## config.mk

```make
export PLATFORM = asap7
export DESIGN_NAME = squareroot_ahsqr_k8_flat
export DESIGN_NICKNAME = d
export VERILOG_FILES = /design/src/rtl/squareroot_ahsqr_k8_if.sv /design/src/rtl/squareroot_ahsqr_k8.sv /design/src/flat_wrapper.sv
export SDC_FILE = /design/constraint.sdc
export NUM_CORES = 1
export LEC_CHECK = 0
export BUFFER_PORTS_ARGS = -buffer_cell BUFx2_ASAP7_75t_R
export CAP_MARGIN = 10
export CORE_UTILIZATION = 62
export CORNER = BC
export CTS_BUF_LIST = BUFx8_ASAP7_75t_R BUFx16f_ASAP7_75t_R
export DETAILED_ROUTE_END_ITERATION = 6
export GPL_TIMING_DRIVEN = 0
export HOLD_SLACK_MARGIN = 2.0
export PLACE_DENSITY = 0.95
export RECOVER_POWER = 100
export SKIP_LAST_GASP = 1
export SLEW_MARGIN = 40
export SYNTH_ARGS = -nofsm -noshare
export SYNTH_HDL_FRONTEND = slang
export SYNTH_SLANG_ARGS = --single-unit
```

## constraint.sdc

```tcl
# times in ps, capacitances in fF
create_clock -name clk -period 830 [get_ports clk]
set_clock_uncertainty 10 [all_clocks]
set_input_delay 41.5 -clock clk [delete_from_list [all_inputs] [get_ports clk]]
set_output_delay 41.5 -clock clk [all_outputs]
set_load 5 [all_outputs]
```

## src/rtl/squareroot_ahsqr_k8_if.sv

```systemverilog
// Streaming radicand-in / root-out bundle for the AHSQR square-root block.
// The master drives radicands and in_valid. The slave returns roots and out_valid.
interface squareroot_ahsqr_k8_if #(
  parameter int W = 16
);
  logic             in_valid;
  logic [W-1:0]     R;
  logic             out_valid;
  logic [W/2-1:0]   final_op;

  modport master (
    output in_valid,
    output R,
    input  out_valid,
    input  final_op
  );

  modport slave (
    input  in_valid,
    input  R,
    output out_valid,
    output final_op
  );
endinterface

```

## src/rtl/squareroot_ahsqr_k8.sv

```systemverilog
// Approximate hybrid integer square root, truncation depth K.
// Radicands whose bits above K are all zero get an exact root.
// For larger radicands, the K low bits are forced to the midpoint 2^(K-1) before the
// exact root is taken.
// Two register stages: the input register, then the output register.
// The root engine is purely combinational and sits between the two stages.
module squareroot_ahsqr_k8 #(
  parameter int W = 16,
  parameter int K = 8
) (
  input  logic                 clk,
  input  logic                 rst_n,
  squareroot_ahsqr_k8_if.slave bus
);

  localparam int HW = W / 2;
  localparam int EW = W + 2;

  logic [W-1:0]  r_q;
  logic          v1_q;
  logic [W-1:0]  rad;
  logic [EW-1:0] rem;
  logic [EW-1:0] trial;
  logic [HW-1:0] root;

  // Stage 1: capture the radicand and its valid flag every cycle.
  always_ff @(posedge clk or negedge rst_n) begin
    if (!rst_n) begin
      r_q  <= '0;
      v1_q <= 1'b0;
    end else begin
      r_q  <= bus.R;
      v1_q <= bus.in_valid;
    end
  end

  // Hybrid select: keep small radicands intact; otherwise replace the low K bits
  // with the midpoint.
  always_comb begin
    rad = '0;
    if (r_q[W-1:K] == '0) begin
      rad = {{(W-K){1'b0}}, r_q[K-1:0]};
    end else begin
      rad = {r_q[W-1:K], 1'b1, {(K-1){1'b0}}};
    end
  end

  // Exact restoring digit-by-digit root, fully unrolled.
  // rem carries two spare bits so that no trial subtraction can wrap.
  always_comb begin
    rem   = {2'b00, rad};
    root  = '0;
    trial = '0;
    for (int i = HW - 1; i >= 0; i--) begin
      trial = (({{(EW-HW){1'b0}}, root} << 1) + (EW'(1) << i)) << i;
      if (rem >= trial) begin
        rem  = rem - trial;
        root = root | (HW'(1) << i);
      end
    end
  end

  // Stage 2: register the root. out_valid trails in_valid by exactly two clocks.
  always_ff @(posedge clk or negedge rst_n) begin
    if (!rst_n) begin
      bus.final_op  <= '0;
      bus.out_valid <= 1'b0;
    end else begin
      bus.final_op  <= root;
      bus.out_valid <= v1_q;
    end
  end

endmodule

```

## src/flat_wrapper.sv

```systemverilog
// flat-port wrapper written by rule: the top's interface ports become plain ports
module squareroot_ahsqr_k8_flat 
#(
  parameter int W = 16,
  parameter int K = 8
)
  (clk, rst_n, bus_in_valid, bus_R, bus_out_valid, bus_final_op);
  squareroot_ahsqr_k8_if #(.W(W)) bus_i ();
  input  logic clk;
  input  logic rst_n;
  input wire logic [$bits(bus_i.in_valid)-1:0] bus_in_valid;
  input wire logic [$bits(bus_i.R)-1:0] bus_R;
  output wire logic [$bits(bus_i.out_valid)-1:0] bus_out_valid;
  output wire logic [$bits(bus_i.final_op)-1:0] bus_final_op;
  assign bus_i.in_valid = bus_in_valid;
  assign bus_i.R = bus_R;
  assign bus_out_valid = bus_i.out_valid;
  assign bus_final_op = bus_i.final_op;
  squareroot_ahsqr_k8 #(.W(W), .K(K)) u_core (.clk(clk), .rst_n(rst_n), .bus(bus_i));
endmodule
```

==> results of run 1 <==
[metal layers]
layer	share of wire (%)	global-route usage [%]
M7	0	0
M6	0	0
M5	1.6	1.21
M4	12	2.53
M3	53	23.8
M2	33	23.0
[stage by stage]
stage / setup slack [ps] / hold slack [ps] / std cells / instance area (um2) / TNS (ps)
final: 16.1 / 3.96 / 545 / 57.5 / 0
after global routing: -1.46 / 4.38 / 545 / 57.5 / -1.46
after CTS: 0.899 / 5.27 / 533 / 56.5 / 0
after detailed placement: 4.96 / 22.3 / 513 / 54.7 / 0
after global placement: 16.1 / 21.9 / 513 / 54.7 / 0
after floorplan: 70.8 / 14.6 / 422 / 50.9 / 0
[cells by family after synthesis]
kind of cell / Yosys count
AOI/OAI and AO/OA: 132
adders and majority gates: 4
DFF: 26
buffers and inverters: 59
and+or+nand+nor: 153
other: 1
xor gates and xnor gates: 22
[worst register-to-register path: cells and delay by family (launching register included)]
family	cells	stage delay, ps
flip-flops	1	49
buffers and inverters	9	159
AND/OR/NAND/NOR	7	154
AO/OA/AOI/OAI	16	383
adder cells (fa/ha/maj)	2	44
[area by class of cell]
class | count | area, um2
timing repair buffer | 56 | 4.26
inverter | 39 | 1.91
sequential | 26 | 9.86
clock buffer | 3 | 0.525
buffer | 20 | 1.65
tap | 64 | 1.87
multi-input combinational | 311 | 36.3
fill | 322 | 19.5
tie | 26 | 1.14
[state kept, by name, summed over array words and instances, names as in the netlist]
signal and cells:
u_core.bus.final_op 8, u_core.bus.out_valid 1, u_core.r_q 16, u_core.v1_q 1
[synthesized netlist by cell type (2+ instances only)]
cell type    instances  area [um2]
OR4x1                7       0.714
OR3x1               18        1.57
BUFx3                3       0.262
BUFx6f               2       0.292
AO221x1              7        1.02
NAND2x1             31        2.71
XOR2x2               3       0.481
OR2x2               11       0.962
NOR2x1              12        1.05
XNOR2x2             18        2.89
AO211x2              6        1.40
OAI22x1              2       0.292
AO21x1              30        2.62
OA21x2              19        1.94
AOI221x1             3       0.612
AND3x1              19        1.66
OA211x2             14        1.63
AND5x1               3       0.350
DFFASRHQNx1         26        9.86
OA31x2               6        1.31
OAI21x1              7       0.816
AOI211x1             9        1.57
AOI22x1              2       0.292
AOI21x1              8       0.933
MAJx2                2       0.262
INVx3                4       0.292
OR5x1                2       0.233
AND4x1              13        1.33
INVx1               32        1.40
AND2x4               2       0.292
AO31x2               3       0.700
OA22x2               2       0.292
NAND2x2              2       0.292
BUFx2               15        1.09
NAND3x1              4       0.642
AND2x2              21        1.84
FAx1                 2       0.408
INVx2                2       0.117
AO21x2               3       0.306
AO32x1               8       0.933
NOR3x1               7        1.12
[worst max-delay path by stage]
stage | end | slack (ps) | depth (start not counted)
CTS | u_core.bus.final_op[0]$_DFF_PN0_ | 0.9 | 30
finish | u_core.bus.final_op[0]$_DFF_PN0_ | 16 | 34
detailed placement | u_core.bus.final_op[0]$_DFF_PN0_ | 5 | 30
global placement | u_core.bus.final_op[0]$_DFF_PN0_ | 16 | 30
floorplan | u_core.bus.final_op[0]$_DFF_PN0_ | 71 | 32
global route | u_core.bus.final_op[0]$_DFF_PN0_ | -1 | 34
[repair_timing]
action | in CTS | in global routing
setup endpoints to repair | 0 | 1
hold endpoints to repair | 17 | 0
setup buffers | 0 | 12
hold buffers | 17 | 0
resized for setup | 0 | 0
[power by group]
part	leakage [nW]	internal (mW)	switching [mW]	total (mW)
Combinational	29.6	0.170	0.198	0.367
Clock	0.457	0.0165	0.0151	0.0316
Sequential	3.12	0.0477	0.00279	0.0504
Total	33.2	0.234	0.216	0.450
==> results.toml, run 1 <==
[worst_setup_path]
critPathArrivalTime_ps = 826
crit_path_max_incr_delay_ps = 49
worstReg2RegEnd = "u_core.bus.final_op[0]$_DFF_PN0_"
critPathMaxFanout = 10
r2r_slack_ps = 16
worst_setup_path_end_kind = "register"
crit_top_cell = "AOI211x1"
slowest_stage = "DFFASRHQNx1"
cp_top_family = "compound AO/OA/AOI/OAI gates"
rr_startpoint = "u_core.r_q[14]$_DFF_PN0_"
crit_type = "reg -> reg"
startpoint = "u_core.r_q[14]$_DFF_PN0_"
path_buf_inv = 9
r2r_cells = 34
worstSetupStartpointType = "register"
worstPathRequired_ps = 842

[synthesis]
synth_area_per_cell_um2 = 0.125
synth_simple_gate_area_share_pct = 30.1
synth-async-reset-ratio_pct = 100
synth_cell_types = 48
synthesis.area_um2 = 49.8
synthAdderAreaFrac_pct = 1.35
synth-main-ff-cell = "DFFASRHQNx1"
synth-xor-area-share_pct = 7.12
yosysSeqAreaShare_pct = 19.8
synth-compound-area-share_pct = 34.4
synth_warnings = 1
synth_comb_area_leader = "compound AO/OA/AOI/OAI gates"
ys_seq_elements = 26
synthCells = 397

[route]
first_pass_iters = 4
wl_per_cell_um = 1.97
routed_wl_um = 1070
ant_nets = 0
route.m4.wl_um = 134
drt_iter0_markers = 200
routed-wl-m3_um = 568
drc = 0
wl_m2_um = 353
via_count = 4156
vias_per_cell = 7.63

[power]
p_total_mw = 0.450
p_per_area_nw_per_um2 = 7820
irDropWorstVdd_uv = 2580
p_leak_nw = 33.2

[sta]
worst_pin_slew_ps = 86.1
relSlewSlack_pct = 73.1
finalCritPeriodShare_pct = 98.1
max_freq_ghz = 1.23
hold_viol_final = 0
min_period_ps = 814
setup_violations = 0
drv_slew = 0

[layout]
final_util_pct = 74.7
diodes = 0
area_growth_pct = 15.5
nets = 504
final_cell_mix = "59 x BUFx2, 32 x INVx1, 31 x AO21x1, 31 x NAND2x1"
final_layout_size_suffix_gt1_share_pct = 41.6
final_common_cell = "BUFx2"

[floorplanning]
dieArea_um2 = 120
dieHeight_um = 11.0
initial_core_util_pct = 64.6
core_area_um2 = 77.0
io_pins = 28
die_x_um = 11.0
rows = 32

[run_status]
status = "completed"

[place]
dp_hpwl_um = 791
routabilityCongestion = 0.580
port_buffers = 27

[cts]
clock_sinks = 26
path_clk_slew_ps = 17
tritoncts = "built"
cts_root_buffer = "BUFx8"
cts_buffer_depth = 2
cts-htree-levels = 1
clk_latency_ps = 37
numCtsBuffers = 3

[hold_path]
min_from = "bus_R[13]"
holdPathStages = 2
hold_path.class = "in -> reg"
worst_hold_path.endpoint = "u_core.r_q[13]$_DFF_PN0_"

[global_routing]
grt_max_degree = 27
grt_pass1_wl_um = 1720
overflow = 0
grt_usage_pct = 10.6
grt_pass1_vias = 3751

[job]
cap_violations = 0
No activity file was read; power rests on OpenSTA's default activity.
==> run 2, diff against run 1 <==
--- a/config.mk
+++ b/config.mk
@@ -7,15 +7,14 @@
 export LEC_CHECK = 0
 export BUFFER_PORTS_ARGS = -buffer_cell BUFx2_ASAP7_75t_R
 export CAP_MARGIN = 10
-export CORE_UTILIZATION = 62
+export CORE_UTILIZATION = 50
 export CORNER = BC
 export CTS_BUF_LIST = BUFx8_ASAP7_75t_R BUFx16f_ASAP7_75t_R
 export DETAILED_ROUTE_END_ITERATION = 6
 export GPL_TIMING_DRIVEN = 0
 export HOLD_SLACK_MARGIN = 2.0
-export PLACE_DENSITY = 0.95
+export PLACE_DENSITY = 0.82
 export RECOVER_POWER = 100
-export SKIP_LAST_GASP = 1
 export SLEW_MARGIN = 40
 export SYNTH_ARGS = -nofsm -noshare
 export SYNTH_HDL_FRONTEND = slang
==> run 2 against run 1 <==
Power is 0.58% higher. Utilization fell by 15 points. Register-to-register slack gained 11 ps. Final cell count rose by 1.1%. Critical endpoint unchanged. Largest power group unchanged. Highest routed layer unchanged.
==> results.toml, run 2 (same netlist as run 1, synthesis figures left out) <==
[global_routing]
grt_usage_pct = 8.44
grt_pass1_wl_um = 1680
grt_max_degree = 27
grt_pass1_vias = 3788
overflow = 0

[route]
wl_per_cell_um = 1.86
routed_wl_um = 1030
via_count = 4055
ant_nets = 0
route.m4.wl_um = 90
wl_m2_um = 376
drc = 0
drt_iter0_markers = 114
vias_per_cell = 7.36
first_pass_iters = 4
routed-wl-m3_um = 545

[job]
cap_violations = 0

[layout]
nFillCells = 472
final_util_pct = 59.6
largest_reg_flops = 16
nets = 501
top_regs = "u_core.r_q: 16 flops, u_core.bus.final_op: 8 flops"
final_layout_size_suffix_gt1_share_pct = 41.5
diodes = 0
multi_input_area_um2 = 36.2
top_register = "u_core.r_q"
seqCellArea_um2 = 9.86
final_common_cell = "BUFx2"
final_cell_mix = "60 x BUFx2, 32 x INVx1, 31 x NAND2x1"
area_growth_pct = 15.7

[place]
dp_slack_ps = 3.30
routabilityCongestion = 0.576
port_buffers = 27
dp_hpwl_um = 791

[worst_setup_path]
r2r_cells = 32
crit_path_max_incr_delay_ps = 43
rr_startpoint = "u_core.r_q[15]$_DFF_PN0_"
crit_type = "reg -> reg"
critPathMaxFanout = 10
worstReg2RegEnd = "u_core.bus.final_op[0]$_DFF_PN0_"
worst_setup_path_end_kind = "register"
path_buf_inv = 7
slowest_stage = "DFFASRHQNx1"
worstSetupStartpointType = "register"
r2r_slack_ps = 27
worstPathRequired_ps = 845
critPathArrivalTime_ps = 818
cp_top_family = "compound AO/OA/AOI/OAI gates"

[hold_path]
hold_path.class = "in -> reg"
min_from = "bus_in_valid"
holdPathStages = 2
worst_hold_path.endpoint = "u_core.v1_q$_DFF_PN0_"

[floorplanning]
dieArea_um2 = 143
io_pins = 28
die_x_um = 12.0
rows = 36
dieHeight_um = 12.0
core_area_um2 = 96.6
initial_core_util_pct = 51.5

[sta]
finalSetupTns_ps = 0
hold_viol_final = 0
setup_slack_ps = 26.7
worst_pin_slew_ps = 87.0
relSlewSlack_pct = 72.8
finalCritPeriodShare_pct = 96.8
max_freq_ghz = 1.24
rsz0062_at_grt = "no"
setup_violations = 0
drv_slew = 0
hold_ws_ps = 2.87
min_period_ps = 803

[power]
irDropWorstVdd_uv = 2740
p_total_mw = 0.452
p_per_area_nw_per_um2 = 7850
p_leak_nw = 33.1

[cts]
clock_sinks = 26
cts-htree-levels = 1
clk_latency_ps = 36
path_clk_slew_ps = 17
cts_buffer_depth = 2
tritoncts = "built"
numCtsBuffers = 3
cts_root_buffer = "BUFx8"
cts_resized = 0

[run_status]
status = "completed"
run 2: worst max-delay path by stage:
stage / end / start / depth (start not counted)
CTS: u_core.bus.final_op[0]$_DFF_PN0_ / u_core.r_q[14]$_DFF_PN0_ / 30
global placement: u_core.bus.final_op[0]$_DFF_PN0_ / u_core.r_q[14]$_DFF_PN0_ / 30
global route: u_core.bus.final_op[0]$_DFF_PN0_ / u_core.r_q[15]$_DFF_PN0_ / 32
detailed placement: u_core.bus.final_op[0]$_DFF_PN0_ / u_core.r_q[14]$_DFF_PN0_ / 30
floorplan: u_core.bus.final_op[0]$_DFF_PN0_ / u_core.r_q[14]$_DFF_PN0_ / 32
finish: u_core.bus.final_op[0]$_DFF_PN0_ / u_core.r_q[15]$_DFF_PN0_ / 32
run 2: area by class of cell:
cell class                 count  share of cell area [%]
multi-input combinational    311                    63.0
sequential                    26                    17.1
timing repair buffer          53                    6.94
tap                           72                    3.65
inverter                      39                    3.32
buffer                        20                    2.84
tie                           26                    1.98
clock buffer                   4                    1.22
run 2: per-layer routing:
layer  up-vias  global-route usage (%)  part of all wire (%)
M1        1586                       -                     -
M2        2209                    19.4                    37
M3         238                    18.7                    53
M4          22                    1.71                   8.8
M5           0                   0.786                   1.1
M6           0                       0                     0
M7           -                       0                     0
run 2: repair_timing:
item,CTS,global route
setup buffers,0,9
hold endpoints to repair,17,0
setup endpoints to repair,0,1
hold buffers,17,0
run 2: where the power goes:
group	switching [mW]	internal, mW	total (mW)
registers	0.00290	0.0476	0.0505
clock network	0.0163	0.0219	0.0382
logic	0.196	0.168	0.363
run 2: per-stage QoR:
stage | cells | instance area, um2
global route | 551 | 57.6
finish | 551 | 57.6
CTS | 542 | 56.9
detailed placement | 521 | 54.9
floorplan | 422 | 50.9
global placement | 521 | 54.9
==> run 3, diff against run 2 <==
==> constraint.sdc (replaced) <==
# times in ps, capacitances in fF
create_clock -name clk -period 920 [get_ports clk]
set_clock_uncertainty 10 [all_clocks]
set_input_delay 46 -clock clk [delete_from_list [all_inputs] [get_ports clk]]
set_output_delay 46 -clock clk [all_outputs]
set_load 5 [all_outputs]
==> run 3 against run 2 <==
Global-route usage unchanged. Wire length decreased by 0.88%. Critical path depth decreased by 2. Register-to-register slack improved by 32 ps. Count of clock-buffer cells in the layout unchanged. Clock power decreased by 10%. Sequential share of layout area increased by 0.26 points. Combinational power decreased by 11%. Highest routed layer unchanged.
==> results.toml, run 3 (same netlist as run 1, synthesis figures left out) <==
[layout]
area_growth_pct = 14.0
nFillCells = 474
nets = 492
largest_reg_flops = 16
diodes = 0
finalNonFillerCells = 542
top_register = "u_core.r_q"
final_cell_mix = "60 x BUFx2, 33 x INVx1, 32 x NAND2x1"
final_layout_size_suffix_gt1_share_pct = 40.0
final_common_cell = "BUFx2"
top_regs = "u_core.r_q: 16 flops, u_core.bus.final_op: 8 flops"

[worst_setup_path]
startpoint = "u_core.r_q[15]$_DFF_PN0_"
rr_startpoint = "u_core.r_q[15]$_DFF_PN0_"
worst_setup_path_end_kind = "register"
critPathArrivalTime_ps = 875
worstSetupStartpointType = "register"
worstPathRequired_ps = 935
critPathMaxFanout = 10
slowest_stage = "FAx1"
crit_top_cell = "AOI211x1"
crit_path_max_incr_delay_ps = 63
crit_type = "reg -> reg"

[hold_path]
min_from = "bus_in_valid"
hold_path.class = "in -> reg"

[route]
routed_wl_um = 1020
ant_nets = 0
vias_per_cell = 7.43
wl_per_cell_um = 1.87
drc = 0
first_pass_iters = 4
via_count = 4026
drt_iter0_markers = 148

[floorplanning]
rows = 36
die_x_um = 12.0
dieArea_um2 = 143
dieHeight_um = 12.0
core_area_um2 = 96.6
io_pins = 28
initial_core_util_pct = 51.5

[cts]
cts-htree-levels = 1
cts_buffer_depth = 2
cts_root_buffer = "BUFx8"
path_clk_slew_ps = 17
clk_latency_ps = 36
numCtsBuffers = 3
clock_sinks = 26
tritoncts = "built"

[place]
port_buffers = 27
dp_hpwl_um = 791
routabilityCongestion = 0.576
dp.cells = 521

[run_status]
status = "completed"

[sta]
relSlewSlack_pct = 72.9
max_freq_ghz = 1.16
hold_viol_final = 0
rsz0062_at_grt = "no"
hold_ws_ps = 7.50
finalSetupTns_ps = 0
min_period_ps = 861
worst_pin_slew_ps = 86.8
drv_slew = 0
finalCritPeriodShare_pct = 93.6
setup_violations = 0

[power]
irDropWorstVdd_uv = 2460
p_total_mw = 0.402
p_per_area_nw_per_um2 = 7080
p_leak_nw = 32.3

[job]
cap_violations = 0

[global_routing]
grt_usage_pct = 8.44
grt_pass1_wl_um = 1680
overflow = 0
grt_max_degree = 27
grt_pass1_vias = 3788
run 3: final timing paths:
check                           cells after the start  slack (ps)                                to
max in group asynchronous                           1         871  u_core.bus.final_op[6]$_DFF_PN0_
worst max-delay path                               30          59  u_core.bus.final_op[0]$_DFF_PN0_
worst max register to register                     30          59  u_core.bus.final_op[0]$_DFF_PN0_
min in group asynchronous                           1          11           u_core.r_q[2]$_DFF_PN0_
worst min register to register                      1          22    u_core.bus.out_valid$_DFF_PN0_
worst min-delay path                                2           8             u_core.v1_q$_DFF_PN0_
run 3: what timing repair did:
item	in CTS	in global routing
endpoints found under the hold margin	17	0
setup endpoints to repair	0	0
setup buffers	0	0
hold buffers	17	0
resized for setup	0	0
run 3: cell type report:
class | count | area [um2] | share of cell area, %
Clock buffer | 4 | 0.700 | 1.23
Multi-Input combinational cell | 311 | 36.2 | 63.8
Tie cell | 26 | 1.14 | 2.01
Sequential cell | 26 | 9.86 | 17.4
Inverter | 39 | 1.90 | 3.34
Timing Repair Buffer | 44 | 3.21 | 5.66
Buffer | 20 | 1.63 | 2.88
Tap cell | 72 | 2.10 | 3.70
run 3: metal layers:
layer | vias up | wire [um] | global-route usage [%]
M7 | - | 0 | 0
M6 | 0 | 0 | 0
M5 | 0 | 12 | 0.786
M4 | 25 | 99 | 1.71
M3 | 265 | 536 | 18.7
M2 | 2168 | 367 | 19.4
M1 | 1568 | - | -
run 3: where the power goes:
part,switching (mW),internal [mW],total (mW)
Combinational,0.175,0.147,0.322
Clock,0.0146,0.0197,0.0343
Sequential,0.00263,0.0429,0.0456
Total,0.192,0.210,0.402
run 3: metrics by stage:
step | utilization, % | setup WS, ps | cell area (um2)
2_1_floorplan | - | 161 | 50.9
3_3_place_gp | 56.9 | 101 | 54.9
3_5_place_dp | 56.9 | 93.3 | 54.9
4_1_cts | 58.9 | 91.1 | 56.9
5_1_grt | 58.7 | 29.4 | 56.7
6_report | 58.7 | 59.1 | 56.7
run 3: worst max-delay path: cells and delay by family (launching register included):
| kind | cells | cell delay (ps) |
|---|---|---|
| simple gates | 10 | 270 |
| compound gates | 12 | 288 |
| fa+ha+maj | 2 | 87 |
| flops | 1 | 43 |
| buf+inv | 6 | 137 |
